<file path="src/rtl/mssb_uart_rx_pkg.sv">
// Shared types and constants for the MSSB serial receive path.
package mssb_pkg;

  localparam int RX_COUNT_W = 20;
  localparam int BYTE_W     = 8;
  localparam int CNT_W      = 16;

  typedef enum logic [2:0] {
    ST_IDLE  = 3'd0,
    ST_START = 3'd1,
    ST_DATA  = 3'd2,
    ST_STOP  = 3'd3,
    ST_BREAK = 3'd4
  } rx_state_t;

  function automatic int clks_per_bit(input int freq, input int baud);
    return freq / baud;
  endfunction

endpackage

</file>
<file path="src/rtl/mssb_uart_rx_bit_timer.sv">
// Sync chain, falling-edge detect and bit-centre timing for the MSSB receiver.
// MSSB_RX_MAJORITY_EN: decisions become a 2-of-3 vote around the centre, taken one count later.
module mssb_bit_timer
  import mssb_pkg::*;
#(
  parameter int CLKS_PER_BIT = 108,
  parameter int SYNC_STAGES  = 2
) (
  input  logic OPB_CLK,
  input  logic OPB_RST,
  input  logic MSSB_RX,
  input  logic half_sel,
  input  logic cnt_clr,
  input  logic cnt_adv,
  output logic rx_s,
  output logic start_edge,
  output logic sample_tick,
  output logic bit_val
);

  localparam logic [CNT_W-1:0] FULL_C = CNT_W'(CLKS_PER_BIT - 1);
  localparam logic [CNT_W-1:0] HALF_C = CNT_W'(CLKS_PER_BIT / 2 - 1);

  logic [SYNC_STAGES-1:0] sync_q;
  logic                   rx_d;
  logic [CNT_W-1:0]       bit_cnt;
  logic [CNT_W-1:0]       centre;

  always_ff @(posedge OPB_CLK or posedge OPB_RST) begin
    if (OPB_RST) begin
      sync_q <= '1;
      rx_d   <= 1'b1;
    end else begin
      sync_q <= {sync_q[SYNC_STAGES-2:0], MSSB_RX};
      rx_d   <= rx_s;
    end
  end

  assign rx_s       = sync_q[SYNC_STAGES-1];
  assign start_edge = rx_d & ~rx_s;
  assign centre     = half_sel ? HALF_C : FULL_C;

`ifdef MSSB_RX_MAJORITY_EN
  // Advancing one count late, so reload 1 to keep later centres on the bit grid.
  localparam logic [CNT_W-1:0] ADV_LOAD = CNT_W'(1);

  logic s_m1;
  logic s_c;

  always_ff @(posedge OPB_CLK or posedge OPB_RST) begin
    if (OPB_RST) begin
      s_m1 <= 1'b1;
      s_c  <= 1'b1;
    end else begin
      if (bit_cnt == centre - CNT_W'(1)) s_m1 <= rx_s;
      if (bit_cnt == centre)             s_c  <= rx_s;
    end
  end

  assign sample_tick = (bit_cnt == centre + CNT_W'(1));
  assign bit_val     = (s_m1 & s_c) | (s_m1 & rx_s) | (s_c & rx_s);
`else
  localparam logic [CNT_W-1:0] ADV_LOAD = '0;

  assign sample_tick = (bit_cnt == centre);
  assign bit_val     = rx_s;
`endif

  always_ff @(posedge OPB_CLK or posedge OPB_RST) begin
    if (OPB_RST)      bit_cnt <= '0;
    else if (cnt_clr) bit_cnt <= '0;
    else if (cnt_adv) bit_cnt <= ADV_LOAD;
    else              bit_cnt <= bit_cnt + CNT_W'(1);
  end

endmodule

</file>
<file path="src/rtl/mssb_uart_rx.sv">
// MSSB 8N1 receive front end with strobe/acknowledge byte output and diagnostics.
// Optional MSSB_RX_MAJORITY_EN selects majority-vote sampling in mssb_bit_timer.
//
// state    | meaning
// IDLE     | line idle, waiting for a falling edge
// START    | timing to start-bit centre, rejecting glitches
// DATA     | sampling 8 data bits, LSB first
// STOP     | sampling the stop bit, then deliver or flag framing error
// BREAK    | line held low after a framing error, wait for it to return high
module mssb_uart_rx
  import mssb_pkg::*;
#(
  parameter int BAUD_RATE       = 921600,
  parameter int CLOCK_FREQUENCY = 100000000,
  parameter int SYNC_STAGES     = 2
) (
  input  logic                  OPB_CLK,
  input  logic                  OPB_RST,
  input  logic                  MSSB_RX,
  output logic [BYTE_W-1:0]     DATA_OUT,
  output logic                  DATA_OUT_STB,
  input  logic                  DATA_OUT_ACK,
  output logic                  FRAME_ERR,
  output logic                  OVERRUN,
  output logic [RX_COUNT_W-1:0] RX_COUNT,
  output logic                  RX_BUSY
);

  localparam int CLKS_PER_BIT = clks_per_bit(CLOCK_FREQUENCY, BAUD_RATE);

  rx_state_t         state_q;
  rx_state_t         state_d;
  logic              rx_s;
  logic              start_edge;
  logic              sample_tick;
  logic              bit_val;
  logic              half_sel;
  logic              cnt_clr;
  logic              cnt_adv;
  logic              shift_en;
  logic              deliver;
  logic              frame_err_set;
  logic [2:0]        bit_idx_q;
  logic [BYTE_W-1:0] shift_q;

  mssb_bit_timer #(
    .CLKS_PER_BIT (CLKS_PER_BIT),
    .SYNC_STAGES  (SYNC_STAGES)
  ) u_bit_timer (
    .OPB_CLK     (OPB_CLK),
    .OPB_RST     (OPB_RST),
    .MSSB_RX     (MSSB_RX),
    .half_sel    (half_sel),
    .cnt_clr     (cnt_clr),
    .cnt_adv     (cnt_adv),
    .rx_s        (rx_s),
    .start_edge  (start_edge),
    .sample_tick (sample_tick),
    .bit_val     (bit_val)
  );

  always_ff @(posedge OPB_CLK or posedge OPB_RST) begin
    if (OPB_RST) state_q <= ST_IDLE;
    else         state_q <= state_d;
  end

  always_comb begin
    state_d       = state_q;
    half_sel      = 1'b0;
    cnt_clr       = 1'b0;
    cnt_adv       = 1'b0;
    shift_en      = 1'b0;
    deliver       = 1'b0;
    frame_err_set = 1'b0;
    unique case (state_q)
      ST_IDLE: begin
        cnt_clr = 1'b1;
        if (start_edge) state_d = ST_START;
      end
      ST_START: begin
        half_sel = 1'b1;
        if (sample_tick) begin
          if (!bit_val) begin
            cnt_adv = 1'b1;
            state_d = ST_DATA;
          end else begin
            state_d = ST_IDLE;
          end
        end
      end
      ST_DATA: begin
        if (sample_tick) begin
          shift_en = 1'b1;
          cnt_adv  = 1'b1;
          if (bit_idx_q == 3'd7) state_d = ST_STOP;
        end
      end
      ST_STOP: begin
        if (sample_tick) begin
          cnt_adv = 1'b1;
          if (bit_val) begin
            deliver = 1'b1;
            state_d = ST_IDLE;
          end else begin
            frame_err_set = 1'b1;
            state_d       = ST_BREAK;
          end
        end
      end
      ST_BREAK: begin
        cnt_clr = 1'b1;
        if (rx_s) state_d = ST_IDLE;
      end
      default: state_d = ST_IDLE;
    endcase
  end

  always_ff @(posedge OPB_CLK or posedge OPB_RST) begin
    if (OPB_RST) begin
      bit_idx_q <= '0;
      shift_q   <= '0;
    end else begin
      if (state_q != ST_DATA) bit_idx_q <= '0;
      else if (shift_en)      bit_idx_q <= bit_idx_q + 3'd1;
      if (shift_en) shift_q <= {bit_val, shift_q[BYTE_W-1:1]};
    end
  end

  // An ACK on the delivery edge frees the slot, so the new byte loads without overrun.
  always_ff @(posedge OPB_CLK or posedge OPB_RST) begin
    if (OPB_RST) begin
      DATA_OUT     <= '0;
      DATA_OUT_STB <= 1'b0;
      RX_COUNT     <= '0;
      FRAME_ERR    <= 1'b0;
      OVERRUN      <= 1'b0;
    end else begin
      FRAME_ERR <= frame_err_set;
      OVERRUN   <= deliver & DATA_OUT_STB & ~DATA_OUT_ACK;
      if (deliver && (!DATA_OUT_STB || DATA_OUT_ACK)) begin
        DATA_OUT     <= shift_q;
        DATA_OUT_STB <= 1'b1;
        RX_COUNT     <= RX_COUNT + RX_COUNT_W'(1);
      end else if (DATA_OUT_STB && DATA_OUT_ACK) begin
        DATA_OUT_STB <= 1'b0;
      end
    end
  end

  assign RX_BUSY = (state_q != ST_IDLE);

endmodule

</file>
<file path="config.mk">
export PLATFORM = ihp-sg13g2
export DESIGN_NAME = mssb_uart_rx
export DESIGN_NICKNAME = d
export VERILOG_FILES = /design/src/rtl/mssb_uart_rx_pkg.sv /design/src/rtl/mssb_uart_rx_bit_timer.sv /design/src/rtl/mssb_uart_rx.sv
export SDC_FILE = /design/constraint.sdc
export NUM_CORES = 1
export LEC_CHECK = 0
export BUFFER_PORTS_ARGS = -buffer_cell sg13g2_buf_2
export CORE_ASPECT_RATIO = 1.1
export CORE_MARGIN = 35
export CORE_UTILIZATION = 50
export CTS_BUF_LIST = sg13g2_buf_8
export DETAILED_ROUTE_END_ITERATION = 8
export PLACE_DENSITY = 0.77
export SYNTH_ARGS = -nofsm -noshare
export SYNTH_HDL_FRONTEND = slang
export SYNTH_SLANG_ARGS = --single-unit
</file>
<file path="constraint.sdc">
create_clock -name OPB_CLK -period 1.5 [get_ports OPB_CLK]
set_input_delay 0.075 -clock OPB_CLK [delete_from_list [all_inputs] [get_ports OPB_CLK]]
set_output_delay 0.075 -clock OPB_CLK [all_outputs]
set_load 0.02 [all_outputs]
</file>
==> results of run 1 <==
==> power by group <==
part           switching (mW)  internal, mW
clock network           0.441         0.821
logic                   0.199         0.154
registers              0.0911          2.45
==> layout by cell type, fill, tap and decap left out <==
| cell type | instances |
|---|---|
| or3_2 | 1 |
| or4_2 | 1 |
| nand2_1 | 11 |
| xor2_1 | 20 |
| and3_1 | 1 |
| and3_2 | 1 |
| a221oi_1 | 1 |
| buf_2 | 38 |
| nor2_1 | 28 |
| mux2_1 | 16 |
| and4_1 | 3 |
| buf_8 | 17 |
| nand2_2 | 2 |
| or2_1 | 2 |
| dlygate4sd3_1 | 1 |
| o21ai_1 | 4 |
| nor3_1 | 6 |
| buf_1 | 18 |
| a22oi_1 | 1 |
| or3_1 | 2 |
| nor4_1 | 9 |
| or4_1 | 1 |
| xnor2_1 | 17 |
| nand2b_1 | 3 |
| nor4_2 | 3 |
| nand4_1 | 13 |
| inv_2 | 1 |
| buf_4 | 2 |
| or2_2 | 1 |
| and2_1 | 3 |
| nor3_2 | 4 |
| mux2_2 | 1 |
| nand3_1 | 12 |
| dfrbpq_1 | 64 |
| and4_2 | 1 |
| a21oi_1 | 2 |
| inv_1 | 9 |
==> registers in the layout (all words and copies together), names as in the netlist <==
| signal | flops |
|---|---|
| u_bit_timer.bit_cnt | 16 |
| DATA_OUT | 8 |
| shift_q | 8 |
| RX_COUNT | 20 |
| FRAME_ERR | 1 |
| OVERRUN | 1 |
| u_bit_timer.rx_d | 1 |
| bit_idx_q | 3 |
| DATA_OUT_STB | 1 |
| u_bit_timer.sync_q | 2 |
| state_q | 3 |
==> through the flow <==
step / instances / setup slack, ns / hold WS [ns] / power (mW) / utilization, %
floorplan: 253 / 0.0962 / 0.126 / 2.83 / -
global placement: 302 / 0.151 / 0.184 / 2.90 / 57.0
finish: 320 / 0.107 / 0.134 / 4.16 / 61.2
detailed placement: 302 / 0.133 / 0.184 / 2.91 / 57.0
CTS: 320 / 0.120 / 0.130 / 4.18 / 61.2
global route: 320 / 0.0263 / 0.140 / 4.30 / 61.2
==> metal layers <==
layer / up-vias / global-route usage [%] / share of wire [%]
Metal5: - / 0 / 0
Metal4: 0 / 0 / 0.99
Metal3: 19 / 6.43 / 44
Metal2: 861 / 9.58 / 55
Metal1: 1064 / - / -
==> worst paths after layout <==
kind                                         start               endpoint  slack [ns]  cells after the start
max reg2reg                u_bit_timer.bit_cnt[13]           RX_COUNT[11]        0.11                      7
max in group asynchronous                  OPB_RST            DATA_OUT[2]        0.91                      4
min in group OPB_CLK                  DATA_OUT_ACK           DATA_OUT_STB        0.15                      3
max                        u_bit_timer.bit_cnt[13]           RX_COUNT[11]        0.11                      7
min                                        OPB_RST             shift_q[5]        0.13                      2
min reg2reg                  u_bit_timer.sync_q[0]  u_bit_timer.sync_q[1]        0.19                      0
==> critical path, delay by kind of cell (launching register included) <==
family / cells / cell delay (ns)
XOR/XNOR: 1 / 0.16
buffers and inverters: 1 / 0.13
flip-flops: 1 / 0.20
AND/OR/NAND/NOR: 5 / 0.78
==> kinds of logic (layout without fill, tap and decap cells) <==
logic type	Yosys count	count (layout)	synth area share [%]
AOI/OAI and AO/OA	8	8	1.50
xor gates and xnor gates	37	37	10.1
buffers and inverters	19	86	3.41
DFF	64	64	58.9
and+or+nand+nor	108	108	20.3
muxes	17	17	5.83
==> final cells by class <==
cell class | instances | area (sq um) | area share [%]
Sequential cell | 64 | 3140 | 51.2
Multi-Input combinational cell | 170 | 2000 | 32.8
Timing Repair Buffer | 59 | 521 | 8.51
Clock buffer | 17 | 401 | 6.55
Inverter | 10 | 56.2 | 0.919
==> results.json, run 1 <==
{
  "post-route-period-util_pct": 92.9,
  "slowest_stage": "nor4_1",
  "post_dp_cell_area_sq_um": 5700,
  "port-buffer-count": 35,
  "postRouteAntennaNets": 0,
  "initial_core_util_pct": 53.2,
  "route.detailed.drc": 0,
  "core_sq_um": 9990,
  "setup.worst_path.start_class": "flop",
  "h-tree-depth": 4,
  "cp_max_fo": 7,
  "yosysMostFrequentCell": "dfrbpq_1",
  "cts_setup_buffers": 0,
  "dr_total_vias": 1944,
  "grt_first_pass_wirelength_mm": 13.0,
  "wl_metal2_mm": 4.54,
  "synth_top_area_share_pct": 58.9,
  "syn-instance-count": 253,
  "path_clk_slew_ns": 0.03,
  "diodes": 0,
  "insertion_delay_ns": 0.23,
  "cp.required_ns": 1.60,
  "synth.distinct_cells": 36,
  "ys_seq_elements": 64,
  "ys_warn_count": 1,
  "synth_nets": 257,
  "synthTopCellsByCount": "64 x dfrbpq_1, 28 x nor2_1, 20 x xor2_1",
  "via_per_inst": 6.08,
  "clk_path_buf_depth": 2,
  "synthTopCellsByArea": "dfrbpq_1 59%, mux2_1 5.5%, xor2_1 5.5%, xnor2_1 4.6%, nor2_1 3.8%",
  "grt_usage_pct": 3.92,
  "num-nets-final": 326,
  "tightest_slew_ns": 0.279,
  "status": "complete, but fails checks",
  "gp_congestion": 0.488,
  "seq_area_frac_synth_pct": 58.9,
  "first_pass_iters": 4,
  "overflow": 0,
  "worstHoldPathType": "in2async",
  "n_tap_cell": 0,
  "numCtsBuffers": 17,
  "skew_ns": 0.00499,
  "fmax_mhz": 718,
  "cts_resized": 0,
  "rsz0062_at_grt": "false",
  "row_count": 27,
  "die_w_microns": 168,
  "totalNegativeSetupSlack_ns": 0,
  "io_pins": 36,
  "drv_fanout": 1,
  "setup_viol": 0,
  "hold_violations": 0,
  "p_per_area_nw_per_um2": 679,
  "synth_top_area_cell": "dfrbpq_1",
  "p_leak_nw": 281,
  "slew_violations": 0,
  "grt_max_degree": 17,
  "metal3_length_mm": 3.66,
  "routed_wl_mm": 8.28,
  "die_y_microns": 178,
  "wl_per_cell_microns": 25.9,
  "peakVddDrop_uv": 5080,
  "wl_metal4_microns": 82,
  "antenna_found_initial": 0,
  "netlist_area_sq_um": 5320,
  "drive_gt1_share_pct": 22.8,
  "critPathKind": "reg2reg",
  "violations": "fanout limit",
  "post-route-cell-area_sq_um": 6120,
  "first_global_vias": 2013,
  "clock-sinks": 64,
  "die-area_sq_um": 30000,
  "area_growth_pct": 15.0,
  "finalCriticalPeriod_ns": 1.39,
  "cts_hold_buf": 1,
  "cpPeakStageDelay_ns": 0.21,
  "hpwlAfterDp_mm": 6.46,
  "cp.arrival_ns": 1.49,
  "slew_headroom_pct": 88.9,
  "crit_path_end_kind": "flop",
  "cap_violations": 0,
  "synth_flop_cell": "dfrbpq_1",
  "synth_area_per_cell_sq_um": 21.0,
  "drt_iter0_markers": 100,
  "cts_tree": "done",
  "cts-root-buf": "buf_8",
  "path_cells": "or3_1 -> nor4_2 -> and3_2 -> nand2_2 -> buf_2 -> nor4_1 -> xor2_1",
  "fillers": 496
}
(Power assumes the default switching activity.)
==> inputs of run 2 (changes only) <==
--- a/config.mk
+++ b/config.mk
@@ -16,2 +16,3 @@
 export SYNTH_HDL_FRONTEND = slang
 export SYNTH_SLANG_ARGS = --single-unit
+export TNS_END_PERCENT = 100
==> constraint.sdc (replaced) <==
create_clock -name OPB_CLK -period 1.5 [get_ports OPB_CLK]
set_input_delay 0.15 -clock OPB_CLK [delete_from_list [all_inputs] [get_ports OPB_CLK]]
set_output_delay 0.15 -clock OPB_CLK [all_outputs]
set_load 0.02 [all_outputs]
==> results.json, run 2 (same netlist as run 1, synthesis figures left out) <==
{
  "intPower_mw": 3.42,
  "post_dp_cell_area_sq_um": 5680,
  "numCtsBuffers": 17,
  "route.detailed.drc": 0,
  "layout_common_cells": "64 x dfrbpq_1, 39 x buf_2, 27 x nor2_1, 20 x xor2_1",
  "dp_slack_ns": 0.101,
  "drt_iter0_markers": 123,
  "final_common_cell": "dfrbpq_1",
  "dr_total_vias": 1991,
  "p_switching_mw": 0.735,
  "status": "complete, but fails checks",
  "slew_headroom_pct": 87.1,
  "drive_gt1_share_pct": 24.0,
  "reg_top3": "RX_COUNT (20), u_bit_timer.bit_cnt (16)",
  "rsz0062_at_grt": "true",
  "post-route-cell-area_sq_um": 6110,
  "cts-root-buf": "buf_8",
  "clk_path_buf_depth": 2,
  "cp.required_ns": 1.59,
  "hold-worst-slack_ns": 0.0332,
  "drv_fanout": 1,
  "first_pass_iters": 4,
  "die_y_microns": 178,
  "cap_violations": 0,
  "fin_ws_ns": 0.0880,
  "cts_tree": "done",
  "io_pins": 36,
  "violations": "fanout limit",
  "setup_viol": 0,
  "slew_violations": 0,
  "cts_setup_buffers": 0,
  "via_per_inst": 6.28,
  "postRouteAntennaNets": 0,
  "die-area_sq_um": 30000,
  "clock-sinks": 64,
  "skew_ns": 0.00891,
  "r2r_cells": 7,
  "grt_first_pass_wirelength_mm": 13.7,
  "core_sq_um": 9990,
  "gp_congestion": 0.484,
  "num-nets-final": 323,
  "routed_wl_mm": 8.51,
  "largest_reg_flops": 20,
  "final_cells": 317,
  "die_w_microns": 168,
  "critPathKind": "reg2reg",
  "r2r_slack_ns": 0.09,
  "row_count": 27,
  "holdPathStages": 2,
  "peakVddDrop_uv": 5870,
  "cp.arrival_ns": 1.51,
  "p_leak_nw": 282,
  "initial_core_util_pct": 53.2,
  "area_growth_pct": 14.8,
  "post-route-period-util_pct": 94.1,
  "setup.worst_path.start_class": "flop",
  "h-tree-depth": 4,
  "final_core_util_pct": 61.1,
  "tightest_slew_ns": 0.323,
  "diodes": 0,
  "hpwlAfterDp_mm": 6.50,
  "insertion_delay_ns": 0.23,
  "n_tap_cell": 0,
  "finalCriticalPeriod_ns": 1.41,
  "port-buffer-count": 35,
  "clockPowerShare_pct": 30.4,
  "worstHoldPathType": "in2reg",
  "seq_power_share_pct": 61.1,
  "dp_cells": 300,
  "crit_path_end_kind": "flop",
  "wl_per_cell_microns": 26.8,
  "fmax_mhz": 708,
  "antenna_found_initial": 0,
  "p_comb_share_pct": 8.5,
  "path_clk_slew_ns": 0.03,
  "p_per_area_nw_per_um2": 681,
  "hold_violations": 0,
  "switching_share_pct": 17.7,
  "top_register": "RX_COUNT",
  "cp_max_fo": 7,
  "overflow": 0,
  "first_global_vias": 2132,
  "grt_usage_pct": 4.08,
  "grt_max_degree": 17
}
-- run 2: changes by cell type in the layout (fill, tap and decap cells not counted) --
cell           delta
nor2_2            +1
nor2_1            -1
buf_1             -2
buf_2             +1
nor4_2            +2
dlygate4sd3_1     -1
buf_4             -1
nor4_1            -2
-- run 2: metal layers --
metal | routed length [microns] | global-route usage [%]
Metal4 | 157 | 0
Metal3 | 3740 | 6.43
Metal2 | 4610 | 10.3
Metal5 | 0 | 0
-- run 2: power by group through the flow --
stage	clock, mW	sequential (mW)	combinational, mW
3_5_place_dp	0	2.56	0.355
4_1_cts	1.29	2.54	0.358
5_1_grt	1.36	2.55	0.396
6_report	1.26	2.54	0.352
2_1_floorplan	0	2.54	0.291
3_3_place_gp	0	2.55	0.346
-- run 2: cell type report --
class                           count  area (sq um)
Sequential cell                    64          3140
Clock buffer                       17           401
Fill cell                         489          3890
Timing Repair Buffer               56           484
Multi-Input combinational cell    170          2030
Inverter                           10          56.2
-- run 2: metrics by stage --
step / total power [mW] / setup TNS, ns
final: 4.16 / 0
after CTS: 4.18 / 0
after detailed placement: 2.91 / 0
after global routing: 4.30 / -0.0543
after floorplan: 2.83 / 0
after global placement: 2.90 / 0
-- run 2: final timing paths --
kind / start / to
worst max-delay path: u_bit_timer.bit_cnt[13] / RX_COUNT[11]
worst min-delay path: MSSB_RX / u_bit_timer.sync_q[0]
worst max register to register: u_bit_timer.bit_cnt[13] / RX_COUNT[11]
worst min register to register: u_bit_timer.sync_q[0] / u_bit_timer.sync_q[1]
max in group asynchronous: OPB_RST / DATA_OUT[0]
min in group asynchronous: OPB_RST / shift_q[5]
-- run 2: what timing repair did --
action,CTS,global route
hold endpoints to repair,0,0
hold buffers,0,0
setup endpoints to repair,0,5
resized for setup,0,3
-- run 2: worst max-delay path: stages (launching register included) --
cell      delay [ns]
dfrbpq_1        0.20
or3_1           0.17
nor4_2          0.11
and3_2          0.20
nand2_2         0.09
buf_2           0.14
nor4_1          0.22
xor2_1          0.15
